<file path="src/rtl/bf_scheduler.sv">
// Bellman-Ford run sequencer: relax passes, then one negative-cycle scan.
// Optional BF_EARLY_EXIT_EN: stop relaxing after a pass that changed nothing.
module bf_scheduler #(
    parameter int NODES  = 32,
    parameter int IDX_W  = 5,
    parameter int PASS_W = 6
) (
    input  logic              clk,
    input  logic              reset,
    input  logic              start,
    input  logic              host_req,
    output logic              host_grant,
    output logic              busy,
    output logic              run_done,
    output logic              relax_reset,
    input  logic              relax_done,
    input  logic              relax_changed,
    output logic              cycle_reset,
    input  logic              cycle_done,
    input  logic [IDX_W-1:0]  r_vaddr_a,
    input  logic [IDX_W-1:0]  r_vaddr_b,
    input  logic [IDX_W-1:0]  r_arow,
    input  logic [IDX_W-1:0]  r_acol,
    input  logic [IDX_W-1:0]  c_vaddr_a,
    input  logic [IDX_W-1:0]  c_vaddr_b,
    input  logic [IDX_W-1:0]  c_arow,
    input  logic [IDX_W-1:0]  c_acol,
    output logic [IDX_W-1:0]  vertmat_addr_a,
    output logic [IDX_W-1:0]  vertmat_addr_b,
    output logic [IDX_W-1:0]  adjmat_row_addr,
    output logic [IDX_W-1:0]  adjmat_col_addr,
    output logic [PASS_W-1:0] pass_cnt
);

    typedef enum logic [2:0] {
        IDLE,
        RELAX_KICK,
        RELAX_WAIT,
        CYCLE_KICK,
        CYCLE_WAIT,
        FINISH
    } state_t;

    localparam logic [PASS_W-1:0] LAST_PASS = PASS_W'(NODES - 2);

    state_t state;
    logic   start_pend;
    logic   relax_exit;

`ifdef BF_EARLY_EXIT_EN
    assign relax_exit = (pass_cnt == LAST_PASS) || !relax_changed;
`else
    logic unused_changed;
    assign unused_changed = relax_changed;
    assign relax_exit     = (pass_cnt == LAST_PASS);
`endif

    // Engine resets default to held; only the WAIT states release them.
    always_ff @(posedge clk) begin
        if (reset) begin
            state       <= IDLE;
            pass_cnt    <= '0;
            start_pend  <= 1'b0;
            busy        <= 1'b0;
            run_done    <= 1'b0;
            host_grant  <= 1'b0;
            relax_reset <= 1'b1;
            cycle_reset <= 1'b1;
        end else begin
            run_done    <= 1'b0;
            host_grant  <= 1'b0;
            relax_reset <= 1'b1;
            cycle_reset <= 1'b1;
            if (start)
                start_pend <= 1'b1;
            case (state)
                IDLE: begin
                    host_grant <= host_req;
                    if ((start || start_pend) && !host_req) begin
                        state      <= RELAX_KICK;
                        pass_cnt   <= '0;
                        busy       <= 1'b1;
                        start_pend <= 1'b0;
                    end
                end
                RELAX_KICK: begin
                    state       <= RELAX_WAIT;
                    relax_reset <= 1'b0;
                end
                RELAX_WAIT: begin
                    if (relax_done) begin
                        if (relax_exit) begin
                            state <= CYCLE_KICK;
                        end else begin
                            pass_cnt <= pass_cnt + 1'b1;
                            state    <= RELAX_KICK;
                        end
                    end else begin
                        relax_reset <= 1'b0;
                    end
                end
                CYCLE_KICK: begin
                    state       <= CYCLE_WAIT;
                    cycle_reset <= 1'b0;
                end
                CYCLE_WAIT: begin
                    if (cycle_done) begin
                        state    <= FINISH;
                        run_done <= 1'b1;
                    end else begin
                        cycle_reset <= 1'b0;
                    end
                end
                FINISH: begin
                    busy  <= 1'b0;
                    state <= IDLE;
                end
                default: state <= IDLE;
            endcase
        end
    end

    always_comb begin
        vertmat_addr_a  = '0;
        vertmat_addr_b  = '0;
        adjmat_row_addr = '0;
        adjmat_col_addr = '0;
        case (state)
            RELAX_KICK, RELAX_WAIT: begin
                vertmat_addr_a  = r_vaddr_a;
                vertmat_addr_b  = r_vaddr_b;
                adjmat_row_addr = r_arow;
                adjmat_col_addr = r_acol;
            end
            CYCLE_KICK, CYCLE_WAIT: begin
                vertmat_addr_a  = c_vaddr_a;
                vertmat_addr_b  = c_vaddr_b;
                adjmat_row_addr = c_arow;
                adjmat_col_addr = c_acol;
            end
            default: ;
        endcase
    end

endmodule
</file>
<file path="config.mk">
export PLATFORM = ihp-sg13g2
export DESIGN_NAME = bf_scheduler
export DESIGN_NICKNAME = d
export VERILOG_FILES = /design/src/rtl/bf_scheduler.sv
export SDC_FILE = /design/constraint.sdc
export NUM_CORES = 1
export LEC_CHECK = 0
export ABC_CLOCK_PERIOD_IN_PS = 1650
export BUFFER_PORTS_ARGS = -buffer_cell sg13g2_buf_2
export CAP_MARGIN = 20
export CORE_ASPECT_RATIO = 1.2
export CORE_MARGIN = 22
export CORE_UTILIZATION = 31
export CTS_BUF_LIST = sg13g2_buf_8
export DETAILED_ROUTE_END_ITERATION = 8
export PLACE_DENSITY = 0.59
export SLEW_MARGIN = 25
export SYNTH_ARGS = -nofsm -noshare
export SYNTH_HDL_FRONTEND = slang
export SYNTH_SLANG_ARGS = --single-unit
</file>
<file path="constraint.sdc">
create_clock -name clk -period 1.65 [get_ports clk]
set_input_delay 0.33 -clock clk [delete_from_list [all_inputs] [get_ports clk]]
set_output_delay 0.33 -clock clk [all_outputs]
set_load 0.05 [all_outputs]
</file>
<file path="ihp-sg13g2_excerpts/config.mk">
# From ihp-sg13g2/config.mk (excerpt)
# The design's config.mk overrides what is set with ?=.
export DONT_USE_CELLS += \
sg13g2_lgcp_1 \
sg13g2_sighold \
sg13g2_slgcp_1 \
sg13g2_dfrbp_2
export IO_PLACER_V ?= Metal2
export IO_PLACER_H ?= Metal3
export MIN_ROUTING_LAYER    ?= Metal2
export MAX_ROUTING_LAYER    ?= Metal5
</file>
<file path="ihp-sg13g2_excerpts/tech.lef">
# From ihp-sg13g2/lef/sg13g2_tech.lef (excerpt)
LAYER Metal1
  TYPE ROUTING ;
  DIRECTION HORIZONTAL ;
  PITCH 0.42 ;
  WIDTH 0.16 ;
END Metal1
LAYER Metal2
  TYPE ROUTING ;
  DIRECTION VERTICAL ;
  PITCH 0.48 ;
  WIDTH 0.20 ;
END Metal2
LAYER Metal3
  TYPE ROUTING ;
  DIRECTION HORIZONTAL ;
  PITCH 0.42 ;
  WIDTH 0.20 ;
END Metal3
LAYER Metal4
  TYPE ROUTING ;
  DIRECTION VERTICAL ;
  PITCH 0.48 ;
  WIDTH 0.20 ;
END Metal4
LAYER Metal5
  TYPE ROUTING ;
  DIRECTION HORIZONTAL ;
  PITCH 0.42 ;
  WIDTH 0.20 ;
END Metal5
# From ihp-sg13g2/lef/sg13g2_stdcell.lef (excerpt)
SITE CoreSite
  CLASS CORE ;
  SIZE 0.48 BY 3.78 ;
END CoreSite
</file>
<file path="ihp-sg13g2_excerpts/setRC.tcl">
# From ihp-sg13g2/setRC.tcl (excerpt)
# kohm/um and pF/um, for estimates until the routed wires are extracted.
set_layer_rc -layer Metal2 -resistance 2.53519E-03 -capacitance 1.69121E-04
set_layer_rc -layer Metal3 -resistance 1.54329E-03 -capacitance 1.82832E-04
set_layer_rc -layer Metal4 -resistance 6.31424E-04 -capacitance 1.66454E-04
set_layer_rc -layer Metal5 -resistance 6.84051E-04 -capacitance 8.57431E-05
set_wire_rc -signal -resistance 2.07259E-03 -capacitance 1.73072E-04
set_wire_rc -clock -resistance 2.48603E-03 -capacitance 1.44812E-04
</file>
<file path="ihp-sg13g2_excerpts/cells.lib">
/* An excerpt, not the whole library; the values are those that the flow read. It holds, for a
   selection of cell families, the type with the most instances after synthesis of run 1. It also
   covers part of the worst setup path after layout of run 1. Delay tables are given for some arcs
   of that path, cut to the rows and columns near its slews and loads. Of an arc's conditions, only
   those that set its delay on the path are kept. Everything else is left out. */
/* ihp-sg13g2/lib/sg13g2_stdcell_typ_1p20V_25C.lib */
library (sg13g2_stdcell_typ_1p20V_25C) {
  delay_model : table_lookup;
  capacitive_load_unit (1,pf);
  leakage_power_unit : "1pW";
  time_unit : "1ns";
  voltage_unit : "1V";
  input_threshold_pct_fall : 50;
  input_threshold_pct_rise : 50;
  nom_temperature : 25;
  nom_voltage : 1.2;
  output_threshold_pct_fall : 50;
  output_threshold_pct_rise : 50;
  slew_lower_threshold_pct_fall : 20;
  slew_lower_threshold_pct_rise : 20;
  slew_upper_threshold_pct_fall : 80;
  slew_upper_threshold_pct_rise : 80;
  operating_conditions (sg13g2_stdcell_typ_1p20V_25C) {
    process : 1;
    temperature : 25;
    voltage : 1.2;
  }
  lu_table_template (TIMING_DELAY_7x7ds1) {
    variable_1 : input_net_transition;
    variable_2 : total_output_net_capacitance;
  }
  cell (sg13g2_a22oi_1) {
    area : 10.8486;
    cell_leakage_power : 138.865;
    pin (Y) {
      direction : "output";
      function : "!((A1*A2)+(B1*B2))";
      timing () {
        related_pin : "A2";
        timing_sense : negative_unate;
        timing_type : combinational;
        when : "(A1 * B1)";
        cell_fall (TIMING_DELAY_7x7ds1) {
          index_1 ("0.0186, 0.0966, 0.174");
          index_2 ("0.001, 0.0234, 0.039");
          values ( \
            "0.0483823, 0.143352, 0.207556", \
            "0.0785711, 0.180684, 0.24529", \
            "0.0991092, 0.213344, 0.280313" \
          );
        }
      }
    }
    pin (A1) {
      direction : "input";
      capacitance : 0.00310361;
      rise_capacitance : 0.00308057;
      fall_capacitance : 0.00312665;
    }
    pin (A2) {
      direction : "input";
      capacitance : 0.00309569;
      rise_capacitance : 0.00314706;
      fall_capacitance : 0.00304433;
    }
    pin (B1) {
      direction : "input";
      capacitance : 0.00303787;
      rise_capacitance : 0.00317505;
      fall_capacitance : 0.0029007;
    }
    pin (B2) {
      direction : "input";
      capacitance : 0.00301539;
      rise_capacitance : 0.00307879;
      fall_capacitance : 0.002952;
    }
  }
  cell (sg13g2_dfrbpq_1) {
    area : 48.9888;
    cell_leakage_power : 510.516;
    pin (Q) {
      direction : "output";
      function : "IQ";
      timing () {
        related_pin : "CLK";
        timing_sense : non_unate;
        timing_type : rising_edge;
        cell_rise (TIMING_DELAY_7x7ds1) {
          index_1 ("0.0186, 0.0966, 0.174");
          index_2 ("0.001, 0.0234");
          values ( \
            "0.156312, 0.221556", \
            "0.193883, 0.259702", \
            "0.219552, 0.28525" \
          );
        }
      }
    }
    pin (CLK) {
      direction : "input";
      capacitance : 0.00276968;
      rise_capacitance : 0.00296935;
      fall_capacitance : 0.00253673;
    }
    pin (D) {
      direction : "input";
      capacitance : 0.00141962;
      rise_capacitance : 0.00140953;
      fall_capacitance : 0.00142972;
    }
    pin (RESET_B) {
      direction : "input";
      capacitance : 0.00508666;
      rise_capacitance : 0.00509659;
      fall_capacitance : 0.00507838;
    }
    ff (IQ,IQN) {
      clear : "RESET_B'";
      clocked_on : "CLK";
      next_state : "D";
    }
  }
  cell (sg13g2_inv_1) {
    area : 5.4432;
    cell_leakage_power : 63.0032;
    pin (Y) {
      direction : "output";
      function : "!(A)";
      timing () {
        related_pin : "A";
        timing_sense : negative_unate;
        timing_type : combinational;
        cell_rise (TIMING_DELAY_7x7ds1) {
          index_1 ("0.0186, 0.0966");
          index_2 ("0.001, 0.0234");
          values ( \
            "0.0205647, 0.0848969", \
            "0.0398334, 0.127379" \
          );
        }
      }
    }
    pin (A) {
      direction : "input";
      capacitance : 0.00286745;
      rise_capacitance : 0.0029192;
      fall_capacitance : 0.00281571;
    }
  }
  cell (sg13g2_nand2b_1) {
    area : 9.072;
    cell_leakage_power : 128.618;
    pin (Y) {
      direction : "output";
      function : "!(!A_N*B)";
    }
    pin (A_N) {
      direction : "input";
      capacitance : 0.00224218;
      rise_capacitance : 0.0022721;
      fall_capacitance : 0.00221226;
    }
    pin (B) {
      direction : "input";
      capacitance : 0.00302537;
      rise_capacitance : 0.00314371;
      fall_capacitance : 0.00290704;
    }
  }
  cell (sg13g2_nand3b_1) {
    area : 12.7008;
    pin (Y) {
      direction : "output";
      function : "!(!A_N*B*C)";
      timing () {
        related_pin : "B";
        timing_sense : negative_unate;
        timing_type : combinational;
        cell_fall (TIMING_DELAY_7x7ds1) {
          index_1 ("0.0966, 0.174");
          index_2 ("0.001, 0.0234");
          values ( \
            "0.0810279, 0.225939", \
            "0.0980159, 0.25704" \
          );
        }
      }
    }
    pin (A_N) {
      direction : "input";
      capacitance : 0.00222256;
      rise_capacitance : 0.00225252;
      fall_capacitance : 0.00219259;
    }
    pin (B) {
      direction : "input";
      capacitance : 0.00297309;
      rise_capacitance : 0.00307879;
      fall_capacitance : 0.00286738;
    }
    pin (C) {
      direction : "input";
      capacitance : 0.00298984;
      rise_capacitance : 0.00311115;
      fall_capacitance : 0.00286853;
    }
  }
}
</file>
# Word level (Yosys, flattened, before mapping)
# Index checks and enable logic that the tools add are counted.
[word_totals] latch_bits=0 ram_bits=0 mem_count=0 in_bits=47 wordCells=56 out_inout_bits=31 rom_bits=0 reg_bits=15
[classes] bitwise_logic=2 n_eq_ne=10 mul=0 div=0 reduce_logical=13 muxes=22 order_cmp=0 n_shift=0 addsub=1
[op_table] op="$pmux W5 S2" count=4
[op_table] op="$mux W6" count=3
[op_table] op="$pmux W3 S5" count=1
[op_table] op="$pmux W6 S2" count=1
[op_table] op="$mux W3" count=3
[op_table] op="$ne A2 B2 Y1 const B" count=4
[op_table] op="$reduce_or A2 Y1" count=4
[op_table] op="$add A6 B1 Y6 const B" count=1
[op_table] op="$eq A3 B2 Y1 const B" count=2
[op_table] op="$eq A3 B3 Y1 const B" count=2
[op_table] op="$eq A6 B5 Y1 const B" count=1
[op_table] op="$mux W1" count=6
[op_table] op="$pmux W1 S2" count=3
[op_table] op="$reduce_and A4 Y1" count=1
[op_table] op="$reduce_bool A2 Y1" count=2
[op_table] op="$eq A3 B1 Y1 const B" count=1
[op_table] op="$logic_not A3 Y1" count=1
[op_table] op="$reduce_and A3 Y1" count=1
[op_table] op="$mux W2" count=1
[op_table] op="$not A1 Y1" count=2
[op_table] op="$reduce_and A2 Y1" count=1
[op_table] op="$logic_and A1 B1 Y1" count=1
[op_table] op="$logic_not A1 Y1" count=1
[op_table] op="$logic_or A1 B1 Y1" count=1

# Logic depth before layout (Yosys ltp)
# Gate-level depths: netlist of run 1.
[logic_depth] word_depth=4 mapped_depth=6 ltp_nobuf=4

# Worst setup path after synthesis of run 1
# OpenSTA, ideal clock, no wires.
[synth_path] path_kind="register to output" from="reg state[1]" to="out adjmat_col_addr[0]" arrival_ns=0.862 stages_incl_launch_ff=7 slack_ns=0.458 required_time_ns=1.320 n_path_buf=2 path_cell_list="dfrbpq_1 -> buf_4 -> nand3b_1 -> o21ai_1 -> buf_2 -> a22oi_1 -> inv_1"
[synth_via] elab_chain_len=3 elab_cells_between_ends=7 cone_classes="4 x eq/ne; 1 x mux; 2 x reduce/logical"
[synth_lines] element="from (decl)" line="46" source="state_t state;"
[synth_lines] element="from (signal assigned)" line="61" source="state <= IDLE;"
[synth_lines] element="from (signal assigned)" line="80" source="state <= RELAX_KICK;"
[synth_lines] element="from (signal assigned)" line="87" source="state <= RELAX_WAIT;"
[synth_lines] element="$eq A3 B2 Y1 (tied with other cells)" line="128" source="case (state)"
[synth_lines] element="$reduce_or A2 Y1" line="128"
[synth_lines] element="$pmux W5 S2 *" line="128"
[synth_lines] element="to (decl)" line="31" source="output logic [IDX_W-1:0] adjmat_col_addr,"
# Every way passes the cells marked *; elsewhere a longest branch is shown, timed or not.

# Worst setup path in the final report of run 1
# Ends and elaborated chain as after synthesis.

# The excerpt's cells in the synthesized netlist of run 1
[synth_cells_by_type] lib_cell="inv_1" count=28 area_um2=152.4
[synth_cells_by_type] lib_cell="a22oi_1" count=21 area_um2=227.8
[synth_cells_by_type] lib_cell="dfrbpq_1" count=15 area_um2=734.8
[synth_cells_by_type] lib_cell="nand2b_1" count=7 area_um2=63.5
[synth_cells_by_type] lib_cell="nand3b_1" count=2 area_um2=25.4
[synth_cells_by_type] lib_cell="other types (25)" count=76 area_um2=802.0
[synth_cells_by_type] lib_cell="total" count=149 area_um2=2005.9

# Cell delays on the worst setup path of the routed design of run 1
# Loads are pin plus wire capacitance. Wire resistance can move a delay away from a plain table lookup.
[layout_path_start] path_kind="register to output" launch_clk_at_ns=0.1348
[layout_arcs] lib_cell="dfrbpq_1" pins="CLK -> Q" edges="rise -> rise" input_wire_delay_ns=0.0000 in_slew_ns=0.0227 load_cap_pF=0.0152 arc_delay_ns=0.1995
[layout_arcs] lib_cell="buf_1" pins="A -> X" edges="rise -> rise" input_wire_delay_ns=0.0002 in_slew_ns=0.0700 load_cap_pF=0.0224 arc_delay_ns=0.1345
[layout_arcs] lib_cell="nand3b_1" pins="B -> Y" edges="rise -> fall" input_wire_delay_ns=0.0001 in_slew_ns=0.0986 load_cap_pF=0.0073 arc_delay_ns=0.1224
[layout_arcs] lib_cell="o21ai_1" pins="B1 -> Y" edges="fall -> rise" input_wire_delay_ns=0.0000 in_slew_ns=0.0935 load_cap_pF=0.0051 arc_delay_ns=0.0668
[layout_arcs] lib_cell="buf_2" pins="A -> X" edges="rise -> rise" input_wire_delay_ns=0.0000 in_slew_ns=0.0941 load_cap_pF=0.0188 arc_delay_ns=0.1198
[layout_arcs] lib_cell="buf_2" pins="A -> X" edges="rise -> rise" input_wire_delay_ns=0.0002 in_slew_ns=0.0502 load_cap_pF=0.0345 arc_delay_ns=0.1226
[layout_arcs] lib_cell="a22oi_1" pins="A2 -> Y" edges="rise -> fall" input_wire_delay_ns=0.0004 in_slew_ns=0.0795 load_cap_pF=0.0042 arc_delay_ns=0.0862
[layout_arcs] lib_cell="inv_1" pins="A -> Y" edges="fall -> rise" input_wire_delay_ns=0.0000 in_slew_ns=0.0661 load_cap_pF=0.0039 arc_delay_ns=0.0424
[layout_arcs] lib_cell="buf_2" pins="A -> X" edges="rise -> rise" input_wire_delay_ns=0.0000 in_slew_ns=0.0327 load_cap_pF=0.0542 arc_delay_ns=0.1431
[layout_capture] arrival_ns=1.1741 required_time_ns=1.3200 slack_ns=0.1459

==> results of run 1 <==
## metrics by stage
step	instance area, um2	hold WS, ns	total power, uW
3_3_place_gp	2740	0.308	949
4_1_cts	2890	0.317	1280
3_5_place_dp	2740	0.310	949
5_1_grt	2900	0.337	1330
2_1_floorplan	2110	0.324	819
6_report	2900	0.322	1270
## repair_timing
action                                  in CTS  in global routing
setup buffers                                3                  0
gates resized for setup                      0                  1
pin swaps                                    1                  0
endpoints found under the setup margin       1                 12
## metal layers
| layer | vias up | global-route usage |
|---|---|---|
| Metal3 | 23 | 0.0811 |
| Metal5 | - | 0 |
| Metal1 | 712 | - |
| Metal4 | 0 | 0 |
| Metal2 | 586 | 0.136 |
## synthesized netlist by cell type, drive strengths merged, types with 2 or more instances
cell,count
a21o,2
a21oi,12
a221oi,2
a22oi,21
and2,3
buf,11
dfrbpq,15
inv,29
nand2,4
nand2b,7
nand3,3
nand3b,2
nand4,5
nor2,6
nor2b,4
nor3,3
nor4,6
o21ai,5
or2,4
## worst max-delay path by stage
| stage | start | end | slack [ns] | depth (start not counted) |
|---|---|---|---|---|
| floorplan | state[1] | adjmat_col_addr[0] | 0.46 | 6 |
| global placement | state[1] | adjmat_row_addr[3] | 0.16 | 7 |
| detailed placement | state[1] | adjmat_col_addr[0] | 0.16 | 6 |
| CTS | state[0] | adjmat_row_addr[3] | 0.04 | 6 |
| global route | state[1] | adjmat_col_addr[2] | 0.03 | 8 |
| finish | state[1] | adjmat_col_addr[0] | 0.15 | 8 |
## flip-flops by register name (all words and copies together) (netlist names)
register and cells:
busy 1, cycle_reset 1, host_grant 1, pass_cnt 6
relax_reset 1, run_done 1, start_pend 1, state 3
## worst min-delay path, stage by stage, from the launching register on
cell and delay, ns:
dfrbpq_1 0.18, nand2_1 0.04, a21oi_1 0.06
## layout make-up
class,instances,share of cell area
Tie cell,15,0.0376
Multi-Input combinational cell,93,0.327
Sequential cell,15,0.254
Clock inverter,1,0.00188
Inverter,29,0.0589
Timing Repair Buffer,92,0.280
Clock buffer,5,0.0407
## cell families after synthesis
family	Yosys count	share of synthesized area
AND/OR/NAND/NOR	50	0.242
AO/OA/AOI/OAI	42	0.218
buffers and inverters	40	0.161
flip-flops	15	0.366
multiplexers	1	0.00905
other	1	0.00362
## where the power goes
group / internal [uW] / total, uW / switching, uW
combinational: 138 / 426 / 288
sequential: 514 / 524 / 10.3
clock: 224 / 323 / 98.6
total: 876 / 1270 / 396
==> Flow_metrics.wiki, run 1 <==
{| class="wikitable"
! Metric !! Value
|-
| Hold depth || 2
|-
| H-tree depth || 2
|-
| Sequential cell area || around 730 um2
|-
| Setup TNS || 0 ns
|-
| DR WL Metal3 || 2.51 mm
|-
| Post-synth cell types || 30
|-
| Worst-margin pin slew || between 0.2 and 0.3 ns
|-
| List of cells traversed by the critical path || buf_1 > nand3b_1 > o21ai_1 > buf_2 > buf_2 > a22oi_1 > inv_1 > buf_2
|-
| Number of max-slew violations in the final report || 0
|-
| Leakage power figure || roughly 0.23 uW
|-
| Final Routed Wirelength || ~5.9 mm
|-
| Floorplan Core Area || between 0.006 and 0.007 mm2
|-
| Average instance area after synthesis || approximately 13 um2
|-
| Fraction of post-synthesis cell area in the top cell type by area || 0.366
|-
| Placement row count || 23
|-
| Kind of cell adding the most delay to the critical path || buffers and inverters
|-
| Layout Nets || between 200 and 300
|-
| Pins over their fanout limit || 0
|-
| Initial standard-cell utilization of the core || 0.316
|-
| Fillcell total || about 420
|-
| Max clock buf depth || 2
|-
| Type of element launching the critical path || flop
|-
| WHS Endpoint || busy
|-
| I/O pin count || roughly 80
|-
| Highest routing layer actually used || Metal4
|-
| Height of the chip || roughly 130 um
|-
| Yosys top cell by area || dfrbpq_1
|-
| Critical register-to-register path endpoint || pass_cnt[5]
|-
| Longest individual stage delay on the worst path || about 0.2 ns
|-
| Critical-path maximum fanout || 8
|-
| Setup repair after global routing missed its margin || no
|-
| Via count || between 1000 and 1500
|-
| Crit. End Element || output port
|-
| Syn-to-layout area delta || 44.3%
|-
| Total of endpoints with negative setup slack in the final report || 0
|-
| # Taps || 0
|-
| Final Core Density || 0.457
|-
| Share of final-layout standard cells stronger than drive strength 1 || 0.352
|-
| Count of buffer and inverter cells on the critical path || 5
|-
| Result of the run || complete, no violations
|-
| Final Hold Violating Endpoints || 0
|-
| Largest vdd supply drop || ~3 mV
|-
| Setup slack on the worst flop-to-flop path || about 0.5 ns
|-
| Worst hold-check path type || flop to flop
|-
| Root buffer cell || buf_8
|-
| Commonest cells after routing, fill and taps aside || 79 x buf_2, 29 x inv_1, 21 x a22oi_1
|-
| Relative slew slack || 0.884
|-
| Min setup slack post-route || roughly 0.15 ns
|-
| Crit Reg-Reg Startpoint || state[1]
|-
| Pwr per Cell Area || roughly 440 mW/mm2
|-
| Placement Setup Slack || 0.156 ns
|-
| Library cell appearing most often on the critical path || buf_2
|-
| Synth area leaders || dfrbpq_1 37%, a22oi_1 11%, inv_1 7.6%, a21oi_1 5.4%, buf_8 3.5%
|-
| Die area || between 0.015 and 0.02 mm2
|-
| Max Cap Viol || 0
|-
| Wire length of the first global-routing pass || roughly 8.7 mm
|-
| Area occupied by multi-input gates || approximately 950 um2
|-
| Most frequently used flop master after synthesis || dfrbpq_1
|-
| Number of CTS-inserted buffers || 5
|-
| Start-to-end type of the worst setup path || flop to output port
|-
| Die span in x || around 120 um
|-
| Number of buffers inserted for hold repair after clock tree synthesis || 0
|-
| Routed Antenna Nets || 0
|-
| Post-DR vias/cell || between 5 and 6
|-
| Detailed-routing wirelength on Metal2 || about 3.3 mm
|-
| Data arrival time of the critical path || ~1.2 ns
|-
| Filler-free cell count of the finished design || 250
|-
| Sinks on Clock Net || 15
|-
| Most common cell after layout, fill and taps aside || buf_2
|-
| Post-route clock skew || 0.000776 ns
|-
| Clock edge transition at the registers on the reported setup and hold paths || approximately 0.020 ns
|-
| GP Congestion || 0.624
|-
| Drt first-iter violations || 83
|-
| Avg WL per Cell || between 20 and 25 um
|-
| Overall fraction of global-route tracks in use || 0.0526
|-
| HPWL after detailed placement || 5.02 mm
|-
| Inst Count DP || ~240
|-
| Clock tree from TritonCTS || built
|-
| Required time reported for the critical path endpoint || about 1.3 ns
|-
| Antenna diode instance count || 0
|-
| Syn Inst Count || about 150
|-
| Insertion delay to the later sink of the worst-skew pair || 0.13 ns
|-
| Top achievable clock speed || between 0.6 and 0.7 GHz
|-
| Synthesized flop and latch total || 15
|-
| FF-to-FF path depth || 6
|-
| Worst hold start || busy
|-
| Maximum number of pins on one net before global-route repair || 9
|-
| Final Critical Period || about 1.5 ns
|-
| Share of the clock period used by the worst path after layout || 0.912
|-
| Number of global-route vias before repair || ~1300
|-
| Sequential-to-total area share from yosys stat || 0.366
|-
| DRC violation count after routing || 0
|-
| Library cell contributing the largest single delay on the critical path || dfrbpq_1
|-
| Cell area after technology mapping || between 0.002 and 0.0025 mm2
|-
| Metal4 WL || about 96 um
|-
| Initial antenna violation count || 0
|-
| Count of buffers from port buffering || between 70 and 80
|-
| Number of warnings reported in the yosys synthesis log || 1
|-
| Pre-antenna DRT Iters || 4
|-
| GR Overflow Total || 0
|}
Note: power is estimated with default switching activity, not from simulation.
==> run 2: changes to the inputs <==
--- a/config.mk
+++ b/config.mk
@@ -6,14 +6,14 @@
 export NUM_CORES = 1
 export LEC_CHECK = 0
 export ABC_CLOCK_PERIOD_IN_PS = 1650
-export BUFFER_PORTS_ARGS = -buffer_cell sg13g2_buf_2
 export CAP_MARGIN = 20
 export CORE_ASPECT_RATIO = 1.2
-export CORE_MARGIN = 22
+export CORE_MARGIN = 24
 export CORE_UTILIZATION = 31
 export CTS_BUF_LIST = sg13g2_buf_8
 export DETAILED_ROUTE_END_ITERATION = 8
-export PLACE_DENSITY = 0.59
+export DONT_BUFFER_PORTS = 1
+export PLACE_DENSITY = 0.45
 export SLEW_MARGIN = 25
 export SYNTH_ARGS = -nofsm -noshare
 export SYNTH_HDL_FRONTEND = slang
==> Flow_metrics.wiki, run 2 (same netlist as run 1, synthesis figures left out) <==
{| class="wikitable"
! Metric !! Value
|-
| Result of the run || complete, no violations
|-
| Relative slew slack || 0.874
|-
| Via count || approximately 1100
|-
| Pins over their fanout limit || 0
|-
| Number of buffers inserted for hold repair after clock tree synthesis || 0
|-
| Wire length of the first global-routing pass || around 8.5 mm
|-
| Metal4 WL || around 190 um
|-
| I/O pin count || 78
|-
| Data arrival time of the critical path || 1.20 ns
|-
| GP Congestion || about 0.68
|-
| HPWL after detailed placement || 4.91 mm
|-
| Non-Filler Cell Area, Final || approximately 0.0027 mm2
|-
| Die area || 0.0165 mm2
|-
| Setup repair after global routing missed its margin || no
|-
| Largest vdd supply drop || approximately 1.9 mV
|-
| Top achievable clock speed || 0.652 GHz
|-
| Layout Nets || approximately 240
|-
| Final Hold Violating Endpoints || 0
|-
| Post-route clock skew || 0.00132 ns
|-
| Total power after layout || 1360 uW
|-
| Max Cap Viol || 0
|-
| Post-DR vias/cell || roughly 6
|-
| Sinks on Clock Net || 15
|-
| Total of endpoints with negative setup slack in the final report || 0
|-
| Routed Antenna Nets || 0
|-
| Clock tree from TritonCTS || built
|-
| DR WL Metal3 || around 3.1 mm
|-
| Drt first-iter violations || 81
|-
| Setup TNS || 0 ns
|-
| Commonest cells after routing, fill and taps aside || 28 x inv_1, 26 x buf_8, 21 x a22oi_1
|-
| Count of buffers from port buffering || 0
|-
| Root buffer cell || buf_8
|-
| Number of CTS-inserted buffers || 5
|-
| DRC violation count after routing || 0
|-
| Fillcell total || between 300 and 400
|-
| Setup slack on the worst flop-to-flop path || roughly 0.43 ns
|-
| Placement Setup Slack || ~0.12 ns
|-
| Syn-to-layout area delta || 33.3%
|-
| Worst-margin pin slew || around 0.31 ns
|-
| Max clock buf depth || 2
|-
| Share of the clock period used by the worst path after layout || 0.929
|-
| GR Overflow Total || 0
|-
| Antenna diode instance count || 0
|-
| Height of the chip || between 100 and 150 um
|-
| Detailed-routing wirelength on Metal2 || 2.47 mm
|-
| Critical-path maximum fanout || 6
|-
| Pre-antenna DRT Iters || 4
|-
| Max reg flops || 6
|-
| Number of global-route vias before repair || between 1000 and 1500
|-
| Maximum number of pins on one net before global-route repair || 15
|-
| Area occupied by multi-input gates || ~950 um2
|-
| Number of max-slew violations in the final report || 0
|-
| Share of final-layout standard cells stronger than drive strength 1 || 0.178
|-
| Die span in x || approximately 120 um
|-
| H-tree depth || 2
|-
| Start-to-end type of the worst setup path || flop to output port
|-
| Type of element launching the critical path || flop
|-
| Floorplan Core Area || 0.00611 mm2
|-
| Clock edge transition at the registers on the reported setup and hold paths || 0.02 ns
|-
| Required time reported for the critical path endpoint || 1.32 ns
|-
| Avg WL per Cell || between 30 and 40 um
|-
| Regs by FF count || pass_cnt (6), state (3)
|-
| Standard cell area after detailed placement || between 0.002 and 0.003 mm2
|-
| Initial standard-cell utilization of the core || 0.329
|-
| Final Routed Wirelength || approximately 5.8 mm
|-
| Insertion delay to the later sink of the worst-skew pair || around 0.14 ns
|-
| Highest routing layer actually used || Metal4
|-
| Most common cell after layout, fill and taps aside || inv_1
|-
| Worst hold-check path type || input pin to flop
|-
| Leakage power figure || about 0.23 uW
|-
| Initial antenna violation count || 0
|-
| Crit. End Element || output port
|-
| Largest register by flop count || pass_cnt
|-
| Final Critical Period || ~1.5 ns
|-
| Sequential cell area || around 730 um2
|-
| Min setup slack post-route || between 0.1 and 0.15 ns
|-
| Overall fraction of global-route tracks in use || 0.0500
|-
| # Taps || 0
|-
| Placement row count || 22
|-
| Pwr per Cell Area || about 510 mW/mm2
|}
-- run 2: cell types whose count changed in the layout (fill, tap and decap cells not counted), sizes merged --
cell and delta:
buf -59
-- run 2: path summary, 6_finish.rpt --
path	startpoint	to	cells after the start
setup / recovery	state[2]	vertmat_addr_b[4]	8
hold / removal	reset	pass_cnt[2]	1
setup reg to reg	state[1]	pass_cnt[4]	5
hold reg to reg	state[0]	state[0]	1
-- run 2: where the power goes --
| group | internal [uW] | switching, uW |
|---|---|---|
| combinational | 215 | 270 |
| clock | 224 | 104 |
| sequential | 514 | 29.7 |
-- run 2: critical path, cell delays in order, from the launching register on --
cell	delay (ns)
dfrbpq_1	0.21
buf_1	0.14
nand3b_1	0.15
o21ai_1	0.07
buf_2	0.12
buf_1	0.12
a22oi_1	0.10
inv_1	0.07
buf_8	0.09
-- run 2: cell type report --
class / count / share of cell area
timing repair buffer: 33 / 0.220
clock inverter: 1 / 0.00204
clock buffer: 5 / 0.0441
tie: 15 / 0.0407
sequential: 15 / 0.275
inverter: 29 / 0.0645
multi-input combinational: 93 / 0.354
-- run 2: layer usage --
metal,vias to the layer above,GRT usage
Metal5,-,0
Metal4,0,0.00203
Metal3,31,0.0906
Metal2,493,0.109
Metal1,596,-
-- run 2: repair_timing --
action / 4_1_cts / 5_1_grt
hold endpoints to repair: 0 / 0
pin swaps: 1 / 0
setup buffers: 2 / 0
setup endpoints to repair: 14 / 16
resized for setup: 0 / 4
-- run 2: through the flow --
stage               utilization  hold WS (ns)  std cells
floorplan                     -         0.324        163
global placement          0.413         0.353        183
detailed placement        0.413         0.359        183
CTS                       0.436         0.243        191
global route              0.438         0.243        191
finish                    0.438         0.244        191
==> run 3: changes to the inputs <==
--- a/config.mk
+++ b/config.mk
@@ -6,7 +6,6 @@
 export NUM_CORES = 1
 export LEC_CHECK = 0
 export ABC_CLOCK_PERIOD_IN_PS = 1650
-export CAP_MARGIN = 20
 export CORE_ASPECT_RATIO = 1.2
 export CORE_MARGIN = 24
 export CORE_UTILIZATION = 31
@@ -14,6 +13,7 @@
 export DETAILED_ROUTE_END_ITERATION = 8
 export DONT_BUFFER_PORTS = 1
 export PLACE_DENSITY = 0.45
+export REMOVE_ABC_BUFFERS = 1
 export SLEW_MARGIN = 25
 export SYNTH_ARGS = -nofsm -noshare
 export SYNTH_HDL_FRONTEND = slang
==> Flow_metrics.wiki, run 3 (same netlist as run 1, synthesis figures left out) <==
{| class="wikitable"
! Metric !! Value
|-
| Post-DR vias/cell || around 5.7
|-
| Final Hold Violating Endpoints || 0
|-
| Post-route clock skew || 0.00181 ns
|-
| Non-Filler Cell Area, Final || 0.00268 mm2
|-
| Placement Setup Slack || between 0.2 and 0.25 ns
|-
| Count of buffers from port buffering || 0
|-
| Crit. End Element || output port
|-
| Min Hold Slack || roughly 0.25 ns
|-
| Pwr per Cell Area || about 500 mW/mm2
|-
| Worst-margin pin slew || roughly 0.32 ns
|-
| Longest individual stage delay on the worst path || 0.21 ns
|-
| Antenna diode instance count || 0
|-
| Clock edge transition at the registers on the reported setup and hold paths || roughly 0.020 ns
|-
| Net switching fraction of the power || 0.297
|-
| GR Overflow Total || 0
|-
| Metal4 WL || 42 um
|-
| Final Critical Period || ~1.5 ns
|-
| Number of CTS-inserted buffers || 5
|-
| Leakage power figure || ~0.23 uW
|-
| Min setup slack post-route || ~0.15 ns
|-
| Top achievable clock speed || about 0.67 GHz
|-
| Detailed-routing wirelength on Metal2 || 2.33 mm
|-
| Total of endpoints with negative setup slack in the final report || 0
|-
| DR WL Metal3 || roughly 3.1 mm
|-
| Clk network pwr share || 0.242
|-
| Commonest cells after routing, fill and taps aside || 29 x inv_1, 26 x buf_8, 21 x a22oi_1
|-
| GP Congestion || about 0.61
|-
| DRC violation count after routing || 0
|-
| I/O pin count || around 80
|-
| Die span in x || around 120 um
|-
| Pre-antenna DRT Iters || 4
|-
| Standard cell area after detailed placement || around 0.0025 mm2
|-
| Regs by FF count || pass_cnt (6), state (3)
|-
| Wire length of the first global-routing pass || just over 8 mm
|-
| Avg WL per Cell || roughly 29 um
|-
| Launching element of the worst setup path || state[1]
|-
| Die area || roughly 0.017 mm2
|-
| Final Routed Wirelength || 5.49 mm
|-
| Via count || between 1000 and 1500
|-
| Start-to-end type of the worst setup path || flop to output port
|-
| Sequential cell fraction of total power || 0.406
|-
| Layout Nets || 240
|-
| Overall fraction of global-route tracks in use || 0.0478
|-
| Syn-to-layout area delta || 33.7%
|-
| Maximum number of pins on one net before global-route repair || 15
|-
| Setup slack on the worst flop-to-flop path || between 0.4 and 0.5 ns
|-
| Cell internal power dissipation || between 900 and 1000 uW
|-
| Switching power of the nets || around 400 uW
|-
| Number of buffers inserted for hold repair after clock tree synthesis || 0
|-
| Part of the power in combinational logic || 0.353
|-
| Number of max-slew violations in the final report || 0
|-
| HPWL after detailed placement || 4.74 mm
|-
| Initial standard-cell utilization of the core || 0.329
|-
| Height of the chip || about 140 um
|-
| Worst hold-check path type || input pin to flop
|-
| Relative slew slack || 0.873
|-
| Share of the clock period used by the worst path after layout || 0.909
|-
| Inst Count DP || ~180
|-
| Filler-free cell count of the finished design || around 190
|-
| Floorplan Core Area || between 0.006 and 0.007 mm2
|-
| Critical register-to-register path endpoint || pass_cnt[5]
|-
| Crit Reg-Reg Startpoint || pass_cnt[0]
|-
| Routed Antenna Nets || 0
|-
| Root buffer cell || buf_8
|-
| Required time reported for the critical path endpoint || 1.32 ns
|-
| List of cells traversed by the critical path || nand2b_1 > o21ai_1 > buf_8 > buf_2 > a22oi_1 > inv_1 > buf_8
|-
| Critical-path maximum fanout || 8
|-
| Insertion delay to the later sink of the worst-skew pair || 0.14 ns
|-
| Placement row count || 22
|-
| Worst hold start || reset
|-
| FF-to-FF path depth || 4
|-
| Max clock buf depth || 2
|-
| Fillcell total || 389
|-
| H-tree depth || 2
|-
| Max Cap Viol || 0
|-
| Library cell appearing most often on the critical path || buf_8
|-
| # Taps || 0
|-
| Drt first-iter violations || between 50 and 60
|-
| Setup repair after global routing missed its margin || no
|-
| Initial antenna violation count || 0
|-
| Share of final-layout standard cells stronger than drive strength 1 || 0.182
|-
| Clock tree from TritonCTS || built
|-
| Sinks on Clock Net || 15
|-
| Pins over their fanout limit || 0
|-
| Number of global-route vias before repair || approximately 1200
|-
| Type of element launching the critical path || flop
|-
| Critical Path End || vertmat_addr_b[2]
|-
| Result of the run || complete, no violations
|-
| Most common cell after layout, fill and taps aside || inv_1
|-
| Largest vdd supply drop || between 1.5 and 2 mV
|-
| Final Core Density || 0.439
|-
| Data arrival time of the critical path || 1.17 ns
|-
| Largest register by flop count || pass_cnt
|-
| Library cell contributing the largest single delay on the critical path || dfrbpq_2
|-
| Max reg flops || 6
|}
==> run 3: per-layer routing <==
metal / up-vias / global-route usage / share of wire
Metal1: 597 / - / -
Metal2: 479 / 0.0981 / 0.42
Metal3: 13 / 0.0928 / 0.57
Metal4: 0 / 0 / 0.0077
Metal5: - / 0 / 0
==> run 3: critical path: cells and delay by family, from the launching register on <==
kind / cells / cell delay [ns]
AOI/OAI and AO/OA: 2 / 0.30
and+or+nand+nor: 1 / 0.13
DFF: 1 / 0.21
buffers and inverters: 4 / 0.39
==> run 3: layout make-up <==
class | count | area [um2] | share of cell area
flip-flops and latches | 15 | 737 | 0.275
tie cells | 15 | 109 | 0.0406
multi-input cells | 93 | 947 | 0.353
clock inverters | 1 | 5.44 | 0.00203
inverters | 29 | 171 | 0.0636
clock buffers | 5 | 118 | 0.0439
repair buffers | 34 | 597 | 0.222
==> run 3: what timing repair did <==
| item | in CTS | in global routing |
|---|---|---|
| resized for setup | 0 | 4 |
| setup buffers | 0 | 2 |
| endpoints found under the setup margin | 0 | 16 |
==> run 3: how the worst min path moves through the flow <==
stage                     cells past startpoint           to
after floorplan                               2   start_pend
after global placement                        2     run_done
after detailed placement                      2     run_done
after CTS                                     1  pass_cnt[5]
after global routing                          1  pass_cnt[3]
final                                         1  pass_cnt[5]
==> run 3: power by group through the flow <==
| stage | Sequential (uW) | Clock, uW | Combinational, uW |
|---|---|---|---|
| floorplan | 552 | 0 | 240 |
| global placement | 550 | 0 | 468 |
| detailed placement | 550 | 0 | 470 |
| CTS | 546 | 336 | 471 |
| global route | 549 | 353 | 504 |
| finish | 546 | 325 | 474 |
==> run 3: stage by stage <==
stage,power (uW),setup TNS [ns]
3_3_place_gp,1020,0
3_5_place_dp,1020,0
4_1_cts,1350,0
6_report,1350,0
2_1_floorplan,792,-1.67
5_1_grt,1410,0
